**config.mk**
```make
export PLATFORM = ihp-sg13g2
export DESIGN_NAME = xbar_cfg_arbiter
export DESIGN_NICKNAME = d
export VERILOG_FILES = /design/src/rtl/xbar_cfg_arb_pkg.sv /design/src/rtl/xbar_cfg_rr2.sv /design/src/rtl/xbar_cfg_arbiter.sv
export SDC_FILE = /design/constraint.sdc
export NUM_CORES = 1
export LEC_CHECK = 0
export ABC_CLOCK_PERIOD_IN_PS = 2000
export BUFFER_PORTS_ARGS = -buffer_cell sg13g2_buf_2
export CAP_MARGIN = 20
export CORE_UTILIZATION = 35
export DETAILED_ROUTE_END_ITERATION = 6
export GPL_TIMING_DRIVEN = 0
export PLACE_DENSITY = 0.63
export SLEW_MARGIN = 20
export SYNTH_ARGS = -nofsm -noshare
export SYNTH_HDL_FRONTEND = slang
export SYNTH_SLANG_ARGS = --single-unit
```
**constraint.sdc**
```tcl
create_clock -name i_clk -period 2 [get_ports i_clk]
set_clock_uncertainty 0.15 [all_clocks]
set_input_delay 0.1 -clock i_clk [delete_from_list [all_inputs] [get_ports i_clk]]
set_output_delay 0.1 -clock i_clk [all_outputs]
set_load 0.01 [all_outputs]
```
**src/rtl/xbar_cfg_arb_pkg.sv**
```systemverilog
// ---------------------------------------------------------------------------
// xbar_cfg_arb_pkg
//   Shared types and defaults for the crossbar configuration arbiter.
//   - state_t     : two-state transaction FSM (IDLE / RESP)
//   - REQ_SPI/WB  : requester ids; also the grant-vector bit positions
//   - DEF_*       : default sizing (3 crossbars, 8-bit select registers)
//   Optional feature macro used by the arbiter: XBAR_CFG_ARB_READBACK_EN.
// ---------------------------------------------------------------------------
package xbar_cfg_arb_pkg;

  typedef enum logic {
    S_IDLE = 1'b0,
    S_RESP = 1'b1
  } state_t;

  localparam logic REQ_SPI = 1'b0;
  localparam logic REQ_WB  = 1'b1;

  localparam int DEF_NUM_XBARS = 3;
  localparam int DEF_CFG_W     = 8;
  localparam int DEF_ADDR_W    = 2;

  // Id of the requester that is not 'id'; used for the round-robin flip.
  function automatic logic other_req(input logic id);
    return ~id;
  endfunction

endpackage

```
**src/rtl/xbar_cfg_rr2.sv**
```systemverilog
// ---------------------------------------------------------------------------
// xbar_cfg_rr2
//   Two-requester round-robin arbiter. The pointer names the requester that
//   wins a tie; after every accepted grant it moves to the other requester.
//   Ports:
//     i_clk, i_rst_n  clock, async active-low reset (pointer -> REQ_SPI)
//     i_val[1:0]      request valid, bit REQ_SPI / REQ_WB
//     i_accept        grant was taken this cycle (val & rdy at the top)
//     o_gnt[1:0]      one-hot grant, zero when nobody is requesting
//     o_gnt_id        id of the granted requester (meaningful when o_gnt!=0)
// ---------------------------------------------------------------------------
module xbar_cfg_rr2
  import xbar_cfg_arb_pkg::*;
(
  input  logic       i_clk,
  input  logic       i_rst_n,
  input  logic [1:0] i_val,
  input  logic       i_accept,
  output logic [1:0] o_gnt,
  output logic       o_gnt_id
);

  logic r_ptr;
  logic w_gnt_id;

  // Pointer holder wins if it is requesting, otherwise the other side.
  always_comb begin
    w_gnt_id = i_val[r_ptr] ? r_ptr : other_req(r_ptr);
    o_gnt    = '0;
    if (i_val[w_gnt_id]) o_gnt[w_gnt_id] = 1'b1;
  end

  assign o_gnt_id = w_gnt_id;

  always_ff @(posedge i_clk or negedge i_rst_n) begin
    if (!i_rst_n)      r_ptr <= REQ_SPI;
    else if (i_accept) r_ptr <= other_req(w_gnt_id);
  end

endmodule

```
**src/rtl/xbar_cfg_arbiter.sv**
```systemverilog
// ---------------------------------------------------------------------------
// xbar_cfg_arbiter
//   Shares the crossbar select register file between the SPI adapter and the
//   Wishbone slave. One transaction in flight at a time; the response is
//   returned on the port that issued it. Pad override inputs are
//   double-flopped and, when high, reject writes to that crossbar.
//   Optional feature: define XBAR_CFG_ARB_READBACK_EN to let reads return
//   the register value; without it reads complete with data 0, err 0.
//   Ports:
//     i_clk, i_rst_n                   clock, async active-low reset
//     i_spi_req_* / o_spi_req_rdy      SPI request (val, wen, addr, data)
//     o_spi_resp_* / i_spi_resp_rdy    SPI response (val, data, err)
//     i_wb_req_*  / o_wb_req_rdy       Wishbone request
//     o_wb_resp_* / i_wb_resp_rdy      Wishbone response
//     i_xbar_override[NUM_XBARS]       asynchronous pad override
//     o_xbar_cfg[NUM_XBARS*CFG_W]      registers, xbar i at [i*CFG_W +: CFG_W]
//     o_xbar_cfg_upd[NUM_XBARS]        one-cycle pulse per written register
// ---------------------------------------------------------------------------
module xbar_cfg_arbiter
  import xbar_cfg_arb_pkg::*;
#(
  parameter int NUM_XBARS = DEF_NUM_XBARS,
  parameter int CFG_W     = DEF_CFG_W,
  parameter int ADDR_W    = DEF_ADDR_W
) (
  input  logic                       i_clk,
  input  logic                       i_rst_n,
  input  logic                       i_spi_req_val,
  output logic                       o_spi_req_rdy,
  input  logic                       i_spi_req_wen,
  input  logic [ADDR_W-1:0]          i_spi_req_addr,
  input  logic [CFG_W-1:0]           i_spi_req_data,
  output logic                       o_spi_resp_val,
  input  logic                       i_spi_resp_rdy,
  output logic [CFG_W-1:0]           o_spi_resp_data,
  output logic                       o_spi_resp_err,
  input  logic                       i_wb_req_val,
  output logic                       o_wb_req_rdy,
  input  logic                       i_wb_req_wen,
  input  logic [ADDR_W-1:0]          i_wb_req_addr,
  input  logic [CFG_W-1:0]           i_wb_req_data,
  output logic                       o_wb_resp_val,
  input  logic                       i_wb_resp_rdy,
  output logic [CFG_W-1:0]           o_wb_resp_data,
  output logic                       o_wb_resp_err,
  input  logic [NUM_XBARS-1:0]       i_xbar_override,
  output logic [NUM_XBARS*CFG_W-1:0] o_xbar_cfg,
  output logic [NUM_XBARS-1:0]       o_xbar_cfg_upd
);

  // One extra bit so the range check stays correct when 2**ADDR_W == NUM_XBARS.
  localparam int AX_W = ADDR_W + 1;

  state_t                           r_state, w_state_nxt;
  logic                             r_owner;
  logic [CFG_W-1:0]                 r_resp_data;
  logic                             r_resp_err;
  logic [NUM_XBARS-1:0][CFG_W-1:0]  r_cfg;
  logic [NUM_XBARS-1:0]             r_upd;
  logic [NUM_XBARS-1:0]             r_ovr_s1, r_ovr_s2;

  logic [1:0]                       w_val, w_gnt;
  logic                             w_gnt_id;
  logic                             w_spi_req_rdy, w_wb_req_rdy;
  logic                             w_acc;
  logic                             w_resp_val, w_resp_rdy, w_resp_hs;
  logic                             w_wen;
  logic [ADDR_W-1:0]                w_addr;
  logic [CFG_W-1:0]                 w_wdata;
  logic                             w_addr_ok;
  logic [NUM_XBARS-1:0]             w_sel;
  logic                             w_ovr_sel;
  logic                             w_wr_ok;
  logic [NUM_XBARS-1:0]             w_upd_nxt;
  logic [CFG_W-1:0]                 w_rd_data;
  logic [CFG_W-1:0]                 w_resp_data_nxt;
  logic                             w_resp_err_nxt;

  // ---- override synchronizer -------------------------------------------
  always_ff @(posedge i_clk or negedge i_rst_n) begin
    if (!i_rst_n) begin
      r_ovr_s1 <= '0;
      r_ovr_s2 <= '0;
    end else begin
      r_ovr_s1 <= i_xbar_override;
      r_ovr_s2 <= r_ovr_s1;
    end
  end

  // ---- arbitration -----------------------------------------------------
  assign w_val[REQ_SPI] = i_spi_req_val;
  assign w_val[REQ_WB]  = i_wb_req_val;

  xbar_cfg_rr2 u_rr2 (
    .i_clk    (i_clk),
    .i_rst_n  (i_rst_n),
    .i_val    (w_val),
    .i_accept (w_acc),
    .o_gnt    (w_gnt),
    .o_gnt_id (w_gnt_id)
  );

  // ---- FSM: state register ---------------------------------------------
  always_ff @(posedge i_clk or negedge i_rst_n) begin
    if (!i_rst_n) r_state <= S_IDLE;
    else          r_state <= w_state_nxt;
  end

  // ---- FSM: next state -------------------------------------------------
  always_comb begin
    w_state_nxt = r_state;
    case (r_state)
      S_IDLE:  if (w_acc)     w_state_nxt = S_RESP;
      S_RESP:  if (w_resp_hs) w_state_nxt = S_IDLE;
      default:                w_state_nxt = S_IDLE;
    endcase
  end

  // ---- FSM: outputs ----------------------------------------------------
  always_comb begin
    w_spi_req_rdy = 1'b0;
    w_wb_req_rdy  = 1'b0;
    w_resp_val    = 1'b0;
    case (r_state)
      S_IDLE: begin
        w_spi_req_rdy = w_gnt[REQ_SPI];
        w_wb_req_rdy  = w_gnt[REQ_WB];
      end
      S_RESP:  w_resp_val = 1'b1;
      default: ;
    endcase
  end

  assign w_acc      = (w_spi_req_rdy & i_spi_req_val) | (w_wb_req_rdy & i_wb_req_val);
  assign w_resp_rdy = (r_owner == REQ_WB) ? i_wb_resp_rdy : i_spi_resp_rdy;
  assign w_resp_hs  = w_resp_val & w_resp_rdy;

  assign o_spi_req_rdy   = w_spi_req_rdy;
  assign o_wb_req_rdy    = w_wb_req_rdy;
  assign o_spi_resp_val  = w_resp_val & (r_owner == REQ_SPI);
  assign o_wb_resp_val   = w_resp_val & (r_owner == REQ_WB);
  assign o_spi_resp_data = (r_owner == REQ_SPI) ? r_resp_data : '0;
  assign o_wb_resp_data  = (r_owner == REQ_WB)  ? r_resp_data : '0;
  assign o_spi_resp_err  = (r_owner == REQ_SPI) & r_resp_err;
  assign o_wb_resp_err   = (r_owner == REQ_WB)  & r_resp_err;

  // ---- request decode --------------------------------------------------
  assign w_wen   = (w_gnt_id == REQ_WB) ? i_wb_req_wen  : i_spi_req_wen;
  assign w_addr  = (w_gnt_id == REQ_WB) ? i_wb_req_addr : i_spi_req_addr;
  assign w_wdata = (w_gnt_id == REQ_WB) ? i_wb_req_data : i_spi_req_data;

  assign w_addr_ok = {1'b0, w_addr} < AX_W'(NUM_XBARS);

  // One-hot register select; stays zero for out-of-range addresses.
  always_comb begin
    w_sel     = '0;
    w_ovr_sel = 1'b0;
    for (int i = 0; i < NUM_XBARS; i++) begin
      if (w_addr == ADDR_W'(i)) begin
        w_sel[i]  = 1'b1;
        w_ovr_sel = r_ovr_s2[i];
      end
    end
  end

`ifdef XBAR_CFG_ARB_READBACK_EN
  always_comb begin
    w_rd_data = '0;
    for (int i = 0; i < NUM_XBARS; i++)
      if (w_sel[i]) w_rd_data = r_cfg[i];
  end
`else
  assign w_rd_data = '0;
`endif

  assign w_wr_ok         = w_wen & w_addr_ok & ~w_ovr_sel;
  assign w_upd_nxt       = (w_acc & w_wr_ok) ? w_sel : '0;
  assign w_resp_err_nxt  = ~w_addr_ok | (w_wen & w_ovr_sel);
  // Writes and rejected accesses always answer with zero data.
  assign w_resp_data_nxt = (~w_wen & w_addr_ok) ? w_rd_data : '0;

  // ---- register file and response capture ------------------------------
  always_ff @(posedge i_clk or negedge i_rst_n) begin
    if (!i_rst_n) begin
      r_cfg       <= '0;
      r_upd       <= '0;
      r_owner     <= REQ_SPI;
      r_resp_data <= '0;
      r_resp_err  <= 1'b0;
    end else begin
      r_upd <= w_upd_nxt;
      for (int i = 0; i < NUM_XBARS; i++)
        if (w_upd_nxt[i]) r_cfg[i] <= w_wdata;
      if (w_acc) begin
        r_owner     <= w_gnt_id;
        r_resp_data <= w_resp_data_nxt;
        r_resp_err  <= w_resp_err_nxt;
      end
    end
  end

  assign o_xbar_cfg     = r_cfg;
  assign o_xbar_cfg_upd = r_upd;

endmodule
```
======== Yosys cells after proc, flatten, opt, wreduce, memory -nomap -nowiden ========
Cells that the tools add are included.
storage, ports and cells
  flip-flop bits (word level) ............. 37
  input port bits ......................... 31
  logic and storage cells ................. 62
operators by class
  $lt $le $gt $ge ......................... 4
  eq/ne operators ......................... 2
  mux-type cells .......................... 25
  bitwise gates (word level) .............. 19
  reduce and logical (&&, ||, !) cells .... 2
operator list
  cell                                                 number
  2-to-1 mux 1 bit                                     19
  AND 1 bit                                            11
  2-to-1 mux 8 bit                                     1
  inverter 1 bit                                       6
  < comparator 1 x 2 -> 1 bit (second input constant)  2
  2-to-1 mux 2 bit                                     2
  2-to-1 mux 3 bit                                     1
  == test 2 x 1 -> 1 bit (second input constant)       1
  == test 2 bit (second input constant)                1
  logical NOT 2 bit                                    1
  < comparator 2 bit (second input constant)           1
  OR 1 bit                                             2
  case mux 1 bit (2 select lines)                      1
  demux 1 bit (select 1 bit)                           1
  >= comparator 1 bit (second input constant)          1
  logical AND 1 bit                                    1

======== Longest topological paths before layout ========
Gate-level depths: netlist (run 1).
  word-level depth ........................ 13
  mapped depth ............................ 6

======== By module ========
Synthesis (run 1) repeated with hierarchy kept, for this count alone.
unflattened totals
  cells, all modules ...................... 145
  area total of the unflattened synthesis .. 3113.3 um^2
modules (own cells, without submodules)
  module            instances  cells each  area an instance (um^2)  sequential area each (um^2)
  xbar_cfg_arbiter  1          136         2986.3                   1763.6
  xbar_cfg_rr2      1          9           127.0                    49.0

======== Worst setup path before layout (run 1) ========
OpenSTA, ideal clock, no wires.
  kind .................................... flip-flop to flip-flop
  from .................................... register u_rr2.r_ptr
  to ...................................... register r_cfg, in the netlist o_xbar_cfg[10]
  data arrival time ....................... 999 ps
  required time ........................... 1732 ps
  path slack .............................. 733 ps
  cell stages (with the launch flop) ...... 7
  path buffers ............................ 1
  clock period less this slack ............ 1267 ps
  cell sequence ........................... dfrbpq_1 nor2b_2 o21ai_1 and2_1 or4_1 buf_4 mux2_1
between the ends
  word-level cells in the longest chain between the ends .. 13
  elaborated cells between the ends (all ways) .. 33
ends and longest elaborated chain
  item                                                                                             RTL line                 source
  start: declaration                                                                               xbar_cfg_rr2.sv:23       logic r_ptr;
  start signal: assignment                                                                         xbar_cfg_rr2.sv:37       else if (i_accept) r_ptr <= other_req(w_gnt_id);
  2-to-1 mux 1 bit (not written as such) (2 in series)                                             xbar_cfg_rr2.sv:28       w_gnt_id = i_val[r_ptr] ? r_ptr : other_req(r_ptr);
  2-to-1 mux 1 bit (*)                                                                             xbar_cfg_rr2.sv:28
  < comparator 1 x 2 -> 1 bit (not written as such) / >= comparator 1 bit (equally long branches)  xbar_cfg_rr2.sv:30       if (i_val[w_gnt_id]) o_gnt[w_gnt_id] = 1'b1;
  logical AND 1 bit (not written as such)                                                          xbar_cfg_rr2.sv:30
  2-to-1 mux 1 bit (not written as such)                                                           xbar_cfg_rr2.sv:30
  demux 1 bit (select 1 bit)                                                                       xbar_cfg_rr2.sv:30
  2-to-1 mux 2 bit                                                                                 xbar_cfg_rr2.sv:30
  2-to-1 mux 1 bit                                                                                 xbar_cfg_arbiter.sv:124  case (r_state)
  AND 1 bit                                                                                        xbar_cfg_arbiter.sv:134  assign w_acc = (w_spi_req_rdy & i_spi_req_val) | (w_wb_req_rdy & i_wb_req_val);
  OR 1 bit                                                                                         xbar_cfg_arbiter.sv:134
  AND 1 bit                                                                                        xbar_cfg_arbiter.sv:177  assign w_upd_nxt = (w_acc & w_wr_ok) ? w_sel : '0;
  2-to-1 mux 3 bit                                                                                 xbar_cfg_arbiter.sv:177
  end signal: indexed assignment                                                                   xbar_cfg_arbiter.sv:193  if (w_upd_nxt[i]) r_cfg[i] <= w_wdata;
  end: declaration                                                                                 xbar_cfg_arbiter.sv:58   logic [NUM_XBARS-1:0][CFG_W-1:0] r_cfg;
Every way passes the cells marked *; elsewhere a longest branch is shown, timed or not. The select of a mux whose other input is x is not followed.
A chain may end at the register's enable or synchronous reset.

======== Worst setup path after layout (run 1) ========
  from .................................... input i_spi_req_val
  to ...................................... register r_cfg, in the netlist o_xbar_cfg[13]
between the ends
  word-level cells in the longest chain between the ends .. 13
  elaborated cells between the ends (all ways) .. 32
ends and longest elaborated chain
  item                                                                                             RTL line                 source
  start: declaration                                                                               xbar_cfg_arbiter.sv:28   input logic i_spi_req_val,
  2-to-1 mux 1 bit (not written as such) (2 in series)                                             xbar_cfg_rr2.sv:28
  2-to-1 mux 1 bit                                                                                 xbar_cfg_rr2.sv:28
  < comparator 1 x 2 -> 1 bit (not written as such) / >= comparator 1 bit (equally long branches)  xbar_cfg_rr2.sv:30
  logical AND 1 bit (not written as such)                                                          xbar_cfg_rr2.sv:30
  2-to-1 mux 1 bit (not written as such)                                                           xbar_cfg_rr2.sv:30
  demux 1 bit (select 1 bit)                                                                       xbar_cfg_rr2.sv:30
  2-to-1 mux 2 bit                                                                                 xbar_cfg_rr2.sv:30
  2-to-1 mux 1 bit                                                                                 xbar_cfg_arbiter.sv:124
  AND 1 bit                                                                                        xbar_cfg_arbiter.sv:134
  OR 1 bit                                                                                         xbar_cfg_arbiter.sv:134
  AND 1 bit                                                                                        xbar_cfg_arbiter.sv:177
  2-to-1 mux 3 bit                                                                                 xbar_cfg_arbiter.sv:177
Parallel ways exist; a longest one is shown, timed or not. The select of a mux whose other input is x is not followed.

==> results of run 1 <==
## cell usage after synthesis, drive strengths merged
cell type	n
mux2	38
dfrbpq	37
buf	20
nand2	6
inv	5
o21ai	5
nand3	4
nor2	4
and2	3
nand2b	3
nor2b	3
a21o	2
or4	2
a21oi	1
a221oi	1
a22oi	1
nand3b	1
nor3	1
tielo	1
## repair_timing
item	in CTS	in global routing
setup buffers	0	0
endpoints found under the hold margin	5	0
hold buffers	7	0
## state kept, by name, indices dropped and copies added, names as in the netlist
| signal | cells |
|---|---|
| o_xbar_cfg | 24 |
| o_xbar_cfg_upd | 3 |
| r_ovr_s1 | 3 |
| r_ovr_s2 | 3 |
| r_owner | 1 |
| r_resp_err | 1 |
| r_state | 1 |
| u_rr2.r_ptr | 1 |
## worst max-delay path: cells and delay by family
kind	cells	cell delay, ns
buffers and inverters	4	0.79
AO/OA/AOI/OAI	1	0.16
multiplexers	1	0.22
AND/OR/NAND/NOR	3	0.36
## power groups by stage
| stage | Clock [mW] | Sequential, mW | Combinational (mW) |
|---|---|---|---|
| 4_1_cts | 0.347 | 1.47 | 0.721 |
| 2_1_floorplan | 0 | 1.50 | 0.347 |
| 3_5_place_dp | 0 | 1.48 | 0.697 |
| 5_1_grt | 0.380 | 1.49 | 0.780 |
| 3_3_place_gp | 0 | 1.48 | 0.678 |
| 6_report | 0.339 | 1.46 | 0.718 |
## routing by layer
metal   routed length [um]  track usage (%)  part of all wire, %  up-vias
Metal5                   0                0                    0        -
Metal3                2670             8.19                   41        8
Metal4                  30                0                 0.46        0
Metal2                3770             15.2                   58      509
Metal1                   -                -                    -      688
## cell families after synthesis
kind of cell / synth area share [%]
AOI/OAI and AO/OA: 3.44
buffers and inverters: 6.34
DFF: 59.2
muxes: 22.5
other: 0.237
and+or+nand+nor: 8.24
## worst max path at each step
stage / slack (ns) / from / end / cells after the start
floorplan: 0.73 / u_rr2.r_ptr / o_xbar_cfg[10] / 6
global placement: 0.61 / u_rr2.r_ptr / o_xbar_cfg[15] / 6
finish: 0.33 / i_spi_req_val / o_xbar_cfg[13] / 9
global route: 0.22 / i_spi_req_val / o_xbar_cfg[15] / 9
CTS: 0.30 / i_spi_req_val / o_xbar_cfg[13] / 9
detailed placement: 0.39 / u_rr2.r_ptr / o_xbar_cfg[13] / 7
## cell type report
type | instances | area, sq um | area share, %
Buffer | 20 | 167 | 4.10
Timing Repair Buffer | 80 | 758 | 18.6
Tie cell | 16 | 116 | 2.85
Sequential cell | 37 | 1810 | 44.5
Multi-Input combinational cell | 75 | 1050 | 25.7
Clock buffer | 9 | 131 | 3.21
Clock inverter | 3 | 16.3 | 0.401
Inverter | 5 | 27.2 | 0.668
==> results.md, run 1 <==
- Status: finished clean
- CTS max path bufs: 2
- Die H: 129 um
- Placed Instances: 226
- Hold crit path type: in -> reg
- Ant diodes: 0
- Distinct cell type count after synthesis: 22
- Post-DRT Antenna Nets: 0
- TritonCTS clock tree: done
- Worst EP arrival: 1.63 ns
- Vias in the first global route: 1325
- Core Box Area: 8450 sq um
- Sw frac: 23.0%
- Kind of critical path: in -> reg
- Int Pwr: 1.94 mW
- Synth Instances: 138
- Post-route setup slack: 0.326 ns
- Final hold vios: 0
- Post-synth top area share: 59.2%
- Die X: 129 um
- Post_cts resized: 0
- Final setup viols: 0
- Pwr Total: 2.52 mW
- Fin crit share: 83.7%
- Max-fanout violation count: 0
- Initial core utilization: 36.2%
- Syn-to-layout area delta: 33.1%
- Synth area leader: dfrbpq_1
- Critical R2R Launch: u_rr2.r_ptr
- Max Transition Viols Final: 0
- Initial antenna violation count: 0
- Total GRT Usage: 5.64%
- Hold Crit Depth: 4
- Non-Filler Instances: 245
- Site Rows: 24
- Post-DP HPWL: 5.06 mm
- Max-slew headroom: 89.2%
- Aggregate routed wire length: 6.47 mm
- Hold_ws: 0.0163 ns
- Pwr Density: 618 nW/um^2
- Fillers: 496
- Avg Cell Area, Syn: 22.2 sq um
- Via density: 4.92
- Clock share of power: 13.4%
- Layout Utilization: 48.2%
- Crit path cell chain: dlygate4sd3_1 > buf_2 > nor2b_2 > o21ai_1 > and2_1 > or4_1 > buf_4 > buf_1 > mux2_1
- P_sw: 580 uW
- Worst R2R End: o_xbar_cfg[13]
- Setup TNS Final: 0 ns
- RSZ-0062 raised after global routing: false
- Yosys warnings: 1
- Synth top area cells: dfrbpq_1, mux2_1, buf_1
- Hold Crit Start: i_wb_req_val
- Max cap viols: 0
- First-pass GRT wire length: 9.52 mm
- Hold worst-path end: u_rr2.r_ptr
- Taps Inserted: 0
- Slowest stage cell, crit path: dlygate4sd3_1
- Clock Pin Slew Worst Setup and Hold Paths: 0.04 ns
- Routed via count: 1205
- Die area: 16500 sq um
- Share of cells above drive strength 1: 31.8%
- Grt total ovfl: 0
- R2R cell count: 7
- CP startpoint kind: primary input
- Netlist Area Pre-Place: 3060 sq um
- Most frequent cells in the layout: buf_2, mux2_1, dfrbpq_1, buf_1, tielo
- #FFs+latches synth: 37
- Min Tclk post-route: 1.67 ns
- H-tree level count: 3
- Initial DRC Count: 30
- Critical path capture point type: register
- I/O pin count: 80
- WL/cell: 26.4 um
- Sequential share of the synthesized area: 59.2%
- Worst Path Required: 1.96 ns
- Placer Congestion: 0.521
- Combinational power share: 28.5%
- CP Max Fanout: 8
- Root Buffer: buf_4
- DP Worst Slack: 0.386 ns
- DRC errors left: 0
- Pin count of the biggest net entering global routing: 9
- Fin area: 4080 sq um
- Leakage: 299 nW
- DRT Pass-1 Iters: 4
- Num CTS Buffers: 9
- Placed Area: 3810 sq um
- Buffers on Ports: 63
- Sequential power share: 58.1%
- Commonest non-fill, non-tap cell in the layout: buf_2
- Peak VDD IR: 3.93 mV
- Flop2flop setup slack: 0.40 ns
- Final #Nets: 275
- Worst skew pair latency: 0.22 ns
- Largest stage delay, worst path: 0.36 ns
- Achievable frequency: 0.597 GHz
- Slew @ Worst Pin: 0.271 ns
- CTS sink count: 37
(Power assumes the default switching activity.)
==> run 2, diff against run 1 <==
--- a/config.mk
+++ b/config.mk
@@ -5,13 +5,14 @@
 export SDC_FILE = /design/constraint.sdc
 export NUM_CORES = 1
 export LEC_CHECK = 0
-export ABC_CLOCK_PERIOD_IN_PS = 2000
+export ABC_AREA = 1
+export ABC_CLOCK_PERIOD_IN_PS = 1600
 export BUFFER_PORTS_ARGS = -buffer_cell sg13g2_buf_2
 export CAP_MARGIN = 20
 export CORE_UTILIZATION = 35
 export DETAILED_ROUTE_END_ITERATION = 6
 export GPL_TIMING_DRIVEN = 0
-export PLACE_DENSITY = 0.63
+export PLACE_DENSITY = 0.61
 export SLEW_MARGIN = 20
 export SYNTH_ARGS = -nofsm -noshare
 export SYNTH_HDL_FRONTEND = slang
==> constraint.sdc (replaced) <==
create_clock -name i_clk -period 1.6 [get_ports i_clk]
set_clock_uncertainty 0.15 [all_clocks]
set_input_delay 0.08 -clock i_clk [delete_from_list [all_inputs] [get_ports i_clk]]
set_output_delay 0.08 -clock i_clk [all_outputs]
set_load 0.01 [all_outputs]
==> results.md, run 2 <==
- Status: finished clean
- Max-slew headroom: 90.9% (+1.7 points)
- Site Rows: 25 (+4.2%)
- Final setup viols: 0 (unchanged)
- Pwr Density: 749 nW/um^2 (+21%)
- Critical path's top delay family: simple AND/OR/NAND/NOR gates
- Total GRT Usage: 6.13% (+0.49 points)
- Hold crit path type: in -> reg
- DRT Pass-1 Iters: 4 (unchanged)
- #FFs+latches synth: 37 (unchanged)
- Vias in the first global route: 1691 (+28%)
- Buf/Inv on CP: 5 (+1)
- Wl on Metal2: 4.38 mm (+16%)
- Buffers on Ports: 63 (unchanged)
- Post-route setup slack: 0.0375 ns (-0.288 ns)
- CP Max Fanout: 4 (-4)
- Synth top area cells: dfrbpq_1, nand2_1, nand3_1
- DR WL Metal4: 127 um (+320%)
- Die area: 17600 sq um (+6.8%)
- Placer Congestion: 0.521 (about the same)
- Die H: 133 um (+3.4%)
- Pin count of the biggest net entering global routing: 9 (unchanged)
- Slowest stage cell, crit path: dfrbpq_2
- Clock Pin Slew Worst Setup and Hold Paths: 0.04 ns (about the same)
- Aggregate routed wire length: 7.87 mm (+22%)
- FF/Latch Area: 1810 sq um (about the same)
- Most frequent cells in the layout: buf_2, nand2_1, dfrbpq_1, nand3_1, buf_1
- CTS sink count: 37 (unchanged)
- RSZ-0062 raised after global routing: true
- Root Buffer: buf_4
- Routed via count: 1664 (+38%)
- Worst EP arrival: 1.52 ns (-0.11 ns)
- Netlist Area Pre-Place: 3350 sq um (+9.4%)
- Post-DP HPWL: 6.10 mm (+21%)
- Post-synth top area share: 54.1% (-5.1 points)
- Taps Inserted: 0 (unchanged)
- Post-DRT Antenna Nets: 0 (unchanged)
- Crit path cell chain: inv_4 > nand2_2 > nand2_2 > buf_8 > buf_16 > nand2b_2 > o21ai_1 > nor2_2 > nand2_2 > nor3_2 > buf_8 > buf_1 > nand3_1 > nand2_1
- Flop2flop setup slack: 0.04 ns (-0.36 ns)
- Initial DRC Count: 105 (+250%)
- Achievable frequency: 0.640 GHz
- CP startpoint kind: register
- Worst skew pair latency: 0.23 ns (about the same)
- Largest register FFs: 24 (unchanged)
- Sequential share of the synthesized area: 54.1% (-5.1 points)
- CTS max path bufs: 2 (unchanged)
- TritonCTS clock tree: done
- Via density: 4.98 (+1.3%)
- Peak VDD IR: 5.12 mV (+30%)
- Synth Instances: 211 (+53%)
- I/O pin count: 80 (unchanged)
- Die X: 133 um (+3.4%)
- Ant diodes: 0 (unchanged)
- Final #Nets: 364 (+32%)
- WL/cell: 23.6 um (-11%)
- Min Tclk post-route: 1.56 ns
- Hold Crit Start: i_spi_req_val
- Leakage: 310 nW (+3.8%)
- Initial core utilization: 36.4% (+0.14 points)
- Grt total ovfl: 0 (unchanged)
- Critical path capture point type: register
- Synth area leader: dfrbpq_1
- Fillers: 560 (+13%)
- Final hold vios: 0 (unchanged)
- Crit path from: u_rr2.r_ptr
- Kind of critical path: reg -> reg
- Num CTS Buffers: 9 (unchanged)
- Distinct cell type count after synthesis: 20 (-9.1%)
- Largest stage delay, worst path: 0.21 ns (-0.15 ns)
- Most frequent cell after synthesis: nand2_1
- Share of cells above drive strength 1: 34.4% (+2.6 points)
- Syn-to-layout area delta: 38.7%
- Core Box Area: 9210 sq um (+9.0%)
- Max cap viols: 0 (unchanged)
- DRC errors left: 0 (unchanged)
- Commonest non-fill, non-tap cell in the layout: buf_2
- Main flop type after synthesis: dfrbpq_1
- First-pass GRT wire length: 11.4 mm (+20%)
- Routed wl Metal3: 3.37 mm (+26%)
- Post-synth top cells: nand2_1, dfrbpq_1, nand3_1
- Max-fanout violation count: 0 (unchanged)
- Crit path top cell by count: nand2_2
- Avg Cell Area, Syn: 15.9 sq um (-28%)
- H-tree level count: 3 (unchanged)
- Worst Path Required: 1.56 ns (-0.40 ns)
- Initial antenna violation count: 0 (unchanged)
- Slew @ Worst Pin: 0.227 ns (-0.0435 ns)
- Multi-input gate area: 1230 sq um (+17%)
- Setup TNS Final: 0 ns (unchanged)
- Yosys warnings: 1 (unchanged)
- Fin crit share: 97.7%
- DP Worst Slack: -0.337 ns (-0.723 ns)
- Max Transition Viols Final: 0 (unchanged)
- Critical R2R Launch: u_rr2.r_ptr
run 2: repair_timing:
action	4_1_cts	5_1_grt
pin swaps	1	13
endpoints found under the setup margin	27	27
hold buffers	6	1
setup buffers	4	8
gates resized for setup	7	21
endpoints found under the hold margin	5	2
run 2: per-layer routing:
| layer | vias up | share of wire (%) | track usage (%) |
|---|---|---|---|
| Metal1 | 913 | - | - |
| Metal2 | 717 | 56 | 16.2 |
| Metal3 | 34 | 43 | 9.23 |
| Metal4 | 0 | 1.6 | 0 |
| Metal5 | - | 0 | 0 |
run 2: final cells by class:
type                       instances  area share, %
inverter                          18           2.30
tie                               16           2.50
multi-input combinational        133           26.4
buffer                            22           4.49
sequential                        37           39.1
timing repair buffer              96           22.1
clock inverter                     3          0.352
clock buffer                       9           2.81
run 2: logic make-up (layout without fill, tap and decap cells):
logic type | count (synthesis) | after routing | share of synthesized area [%]
AO/OA/AOI/OAI | 5 | 5 | 1.52
flip-flops | 37 | 37 | 54.1
multiplexers | 8 | 8 | 4.77
other | 1 | 16 | 0.217
buffers and inverters | 40 | 148 | 9.43
AND/OR/NAND/NOR | 120 | 120 | 30.0
run 2: power breakdown:
part,total (mW),switching (mW),internal (mW)
clock network,0.428,0.217,0.211
registers,1.81,0.112,1.70
logic,1.24,0.613,0.627
run 2: path summary, 6_finish.rpt:
| kind | end | cells after the start |
|---|---|---|
| worst max-delay path | o_xbar_cfg[22] | 14 |
| worst min-delay path | u_rr2.r_ptr | 5 |
| worst max register to register | o_xbar_cfg[22] | 14 |
| worst min register to register | r_ovr_s2[2] | 0 |
| max in group asynchronous | r_ovr_s1[1] | 4 |
| min in group asynchronous | o_xbar_cfg_upd[0] | 2 |
run 2: metrics by stage:
| stage | instances | area (sq um) | utilization (%) | power, mW | hold WS, ns |
|---|---|---|---|---|---|
| floorplan | 226 | 3460 | - | 2.41 | -0.0378 |
| global route | 334 | 4640 | 50.4 | 3.68 | 0.0165 |
| CTS | 326 | 4440 | 48.2 | 3.37 | 0.0145 |
| detailed placement | 304 | 4140 | 44.9 | 2.88 | 0.0212 |
| global placement | 289 | 4030 | 43.8 | 2.82 | 0.0220 |
| finish | 334 | 4640 | 50.4 | 3.48 | 0.0115 |
run 2: worst reg2reg max path, delay by kind of cell (launching register included):
family	cells	stage delay, ns
AOI/OAI and AO/OA	1	0.07
DFF	1	0.21
and+or+nand+nor	8	0.61
buffers and inverters	5	0.41
==> run 3, diff against run 2 <==
--- a/config.mk
+++ b/config.mk
@@ -13,6 +13,7 @@
 export DETAILED_ROUTE_END_ITERATION = 6
 export GPL_TIMING_DRIVEN = 0
 export PLACE_DENSITY = 0.61
+export SETUP_SLACK_MARGIN = 0.15
 export SLEW_MARGIN = 20
 export SYNTH_ARGS = -nofsm -noshare
 export SYNTH_HDL_FRONTEND = slang
==> results.md, run 3 (synthesis gave the netlist of run 2 again) <==
- Final #Nets: 368 (+1.1%)
- Worst skew pair latency: 0.23 ns (about the same)
- Critical path capture point type: register
- Max cap viols: 0 (unchanged)
- Num CTS Buffers: 9 (unchanged)
- Largest register FFs: 24 (unchanged)
- Root Buffer: buf_4
- Final hold vios: 0 (unchanged)
- Grt total ovfl: 0 (unchanged)
- Fin crit share: 95.8% (-1.9 points)
- Commonest non-fill, non-tap cell in the layout: buf_2
- Taps Inserted: 0 (unchanged)
- WL/cell: 23.5 um (-0.13%)
- Total GRT Usage: 6.25% (+0.12 points)
- CTS sink count: 37 (unchanged)
- Pwr Density: 747 nW/um^2 (-0.39%)
- TritonCTS clock tree: done
- Post-DRT Antenna Nets: 0 (unchanged)
- Post-route setup slack: 0.0673 ns (+0.0298 ns)
- Multi-input gate area: 1230 sq um (+0.44%)
- CTS max path bufs: 2 (unchanged)
- Int Pwr: 2.56 mW (+1.0%)
- Via density: 4.97 (-0.17%)
- Post-DP HPWL: 6.10 mm (unchanged)
- FF/Latch Area: 1810 sq um (unchanged)
- Vias in the first global route: 1739 (+2.8%)
- DRC errors left: 0 (unchanged)
- Min Tclk post-route: 1.53 ns (-0.0298 ns)
- CP Max Fanout: 4 (unchanged)
- Aggregate routed wire length: 7.96 mm (+1.1%)
- Combinational power share: 36.3% (+0.7 points)
- Initial core utilization: 36.4% (unchanged)
- Buf/Inv on CP: 5 (unchanged)
- P_sw: 954 uW (+1.3%)
- Most frequent cells in the layout: buf_2, nand2_1, dfrbpq_1, nand3_1, buf_1
- Max-fanout violation count: 0 (unchanged)
- DP Worst Slack: -0.337 ns (unchanged)
- Die area: 17600 sq um (unchanged)
- Routed via count: 1681 (+1.0%)
- Share of cells above drive strength 1: 36.4% (+2.0 points)
- Worst EP arrival: 1.49 ns (-0.03 ns)
- Core Box Area: 9210 sq um (unchanged)
- RSZ-0062 raised after global routing: true
- H-tree level count: 3 (unchanged)
- CP startpoint kind: register
- Final setup viols: 0 (unchanged)
- Sequential power share: 51.5% (-0.6 points)
- Leakage: 307 nW (-0.94%)
- Initial DRC Count: 107 (+1.9%)
- Critical path's top delay family: simple AND/OR/NAND/NOR gates
- Ant diodes: 0 (unchanged)
- Slowest stage cell, crit path: dfrbpq_2
- Site Rows: 25 (unchanged)
- Max Transition Viols Final: 0 (unchanged)
- Syn-to-layout area delta: 40.7%
- Pin count of the biggest net entering global routing: 9 (unchanged)
- Hold crit path type: in -> reg
- Peak VDD IR: 5.00 mV (-2.2%)
- Sw frac: 27.1% (+0.063 points)
- DRT Pass-1 Iters: 4 (unchanged)
- Placer Congestion: 0.521 (unchanged)
- Buffers on Ports: 63 (unchanged)
- Die X: 133 um (unchanged)
- DR WL Metal4: 122 um (-3.9%)
- Routed wl Metal3: 3.37 mm (about the same)
- I/O pin count: 80 (unchanged)
- Die H: 133 um (unchanged)
- Crit path cell chain: inv_4 > nand2_2 > nand2_2 > buf_8 > buf_16 > nand2b_2 > o21ai_1 > nor2_2 > nand2_2 > nor3_2 > buf_8 > buf_1 > nand3_1 > nand2_1
- Slew @ Worst Pin: 0.236 ns (+0.00818 ns)
- Kind of critical path: reg -> reg
- Largest stage delay, worst path: 0.21 ns (about the same)
- Layout Utilization: 51.2% (+0.75 points)
- Clock share of power: 12.1% (-0.2 points)
- First-pass GRT wire length: 11.7 mm (+2.5%)
- Max-slew headroom: 90.6% (-0.33 points)
- Achievable frequency: 0.652 GHz (+1.9%)
- Clock Pin Slew Worst Setup and Hold Paths: 0.04 ns (about the same)
- Wl on Metal2: 4.47 mm (+2.1%)
- Crit path top cell by count: nand2_2
- Pwr Total: 3.52 mW (+1.1%)
- Status: finished clean
- Fillers: 558 (-0.36%)
- Initial antenna violation count: 0 (unchanged)
- Worst Path Required: 1.56 ns (about the same)
- Setup TNS Final: 0 ns (unchanged)
[run 3: repair_timing]
| item | CTS | global route |
|---|---|---|
| setup buffers | 11 | 5 |
| hold buffers | 6 | 1 |
| endpoints found under the hold margin | 5 | 1 |
| pin swaps | 26 | 3 |
| endpoints found under the setup margin | 27 | 28 |
| gates resized for setup | 25 | 15 |
[run 3: through the flow]
| step | hold slack [ns] | area (sq um) | std cells |
|---|---|---|---|
| 4_1_cts | 0.00221 | 4610 | 333 |
| 6_report | 0.00906 | 4710 | 338 |
| 5_1_grt | 0.0136 | 4710 | 338 |
| 3_3_place_gp | 0.0220 | 4030 | 289 |
| 3_5_place_dp | 0.0212 | 4140 | 304 |
| 2_1_floorplan | -0.0378 | 3460 | 226 |
[run 3: final timing paths]
kind	endpoint	cells past startpoint	slack (ns)	start
min in group asynchronous	o_xbar_cfg_upd[0]	2	0.02	i_rst_n
hold reg to reg	r_ovr_s2[2]	0	0.04	r_ovr_s1[2]
setup reg to reg	o_xbar_cfg[21]	14	0.07	u_rr2.r_ptr
hold / removal	u_rr2.r_ptr	4	0.009	i_wb_req_val
setup / recovery	o_xbar_cfg[21]	14	0.07	u_rr2.r_ptr
max in group asynchronous	r_ovr_s1[1]	4	0.73	i_rst_n
[run 3: layout make-up]
cell class,instances,area share (%)
multi-input cells,133,26.1
flip-flops and latches,37,38.5
tie cells,16,2.46
clock inverters,3,0.346
clock buffers,9,2.77
plain buffers,22,4.54
repair buffers,100,22.8
inverters,18,2.42
[run 3: routing by layer]
| metal | vias to the layer above | global-route usage, % | part of all wire [%] |
|---|---|---|---|
| Metal3 | 22 | 9.31 | 42 |
| Metal2 | 735 | 16.6 | 56 |
| Metal1 | 924 | - | - |
| Metal5 | - | 0 | 0 |
| Metal4 | 0 | 0 | 1.5 |
[run 3: power groups by stage]
| stage | sequential [mW] | clock (mW) | combinational, mW |
|---|---|---|---|
| 2_1_floorplan | 1.86 | 0 | 0.545 |
| 3_3_place_gp | 1.82 | 0 | 1.01 |
| 3_5_place_dp | 1.83 | 0 | 1.05 |
| 4_1_cts | 1.82 | 0.437 | 1.25 |
| 5_1_grt | 1.84 | 0.475 | 1.41 |
| 6_report | 1.81 | 0.427 | 1.28 |
[run 3: worst register-to-register path, stage delays in order (launching register included)]
cell and delay, ns:
dfrbpq_2 0.21, inv_4 0.04, nand2_2 0.04, nand2_2 0.07, buf_8 0.09, buf_16 0.07
nand2b_2 0.03, o21ai_1 0.07, nor2_2 0.07, nand2_2 0.06, nor3_2 0.18, buf_8 0.13
buf_1 0.09, nand3_1 0.09, nand2_1 0.04
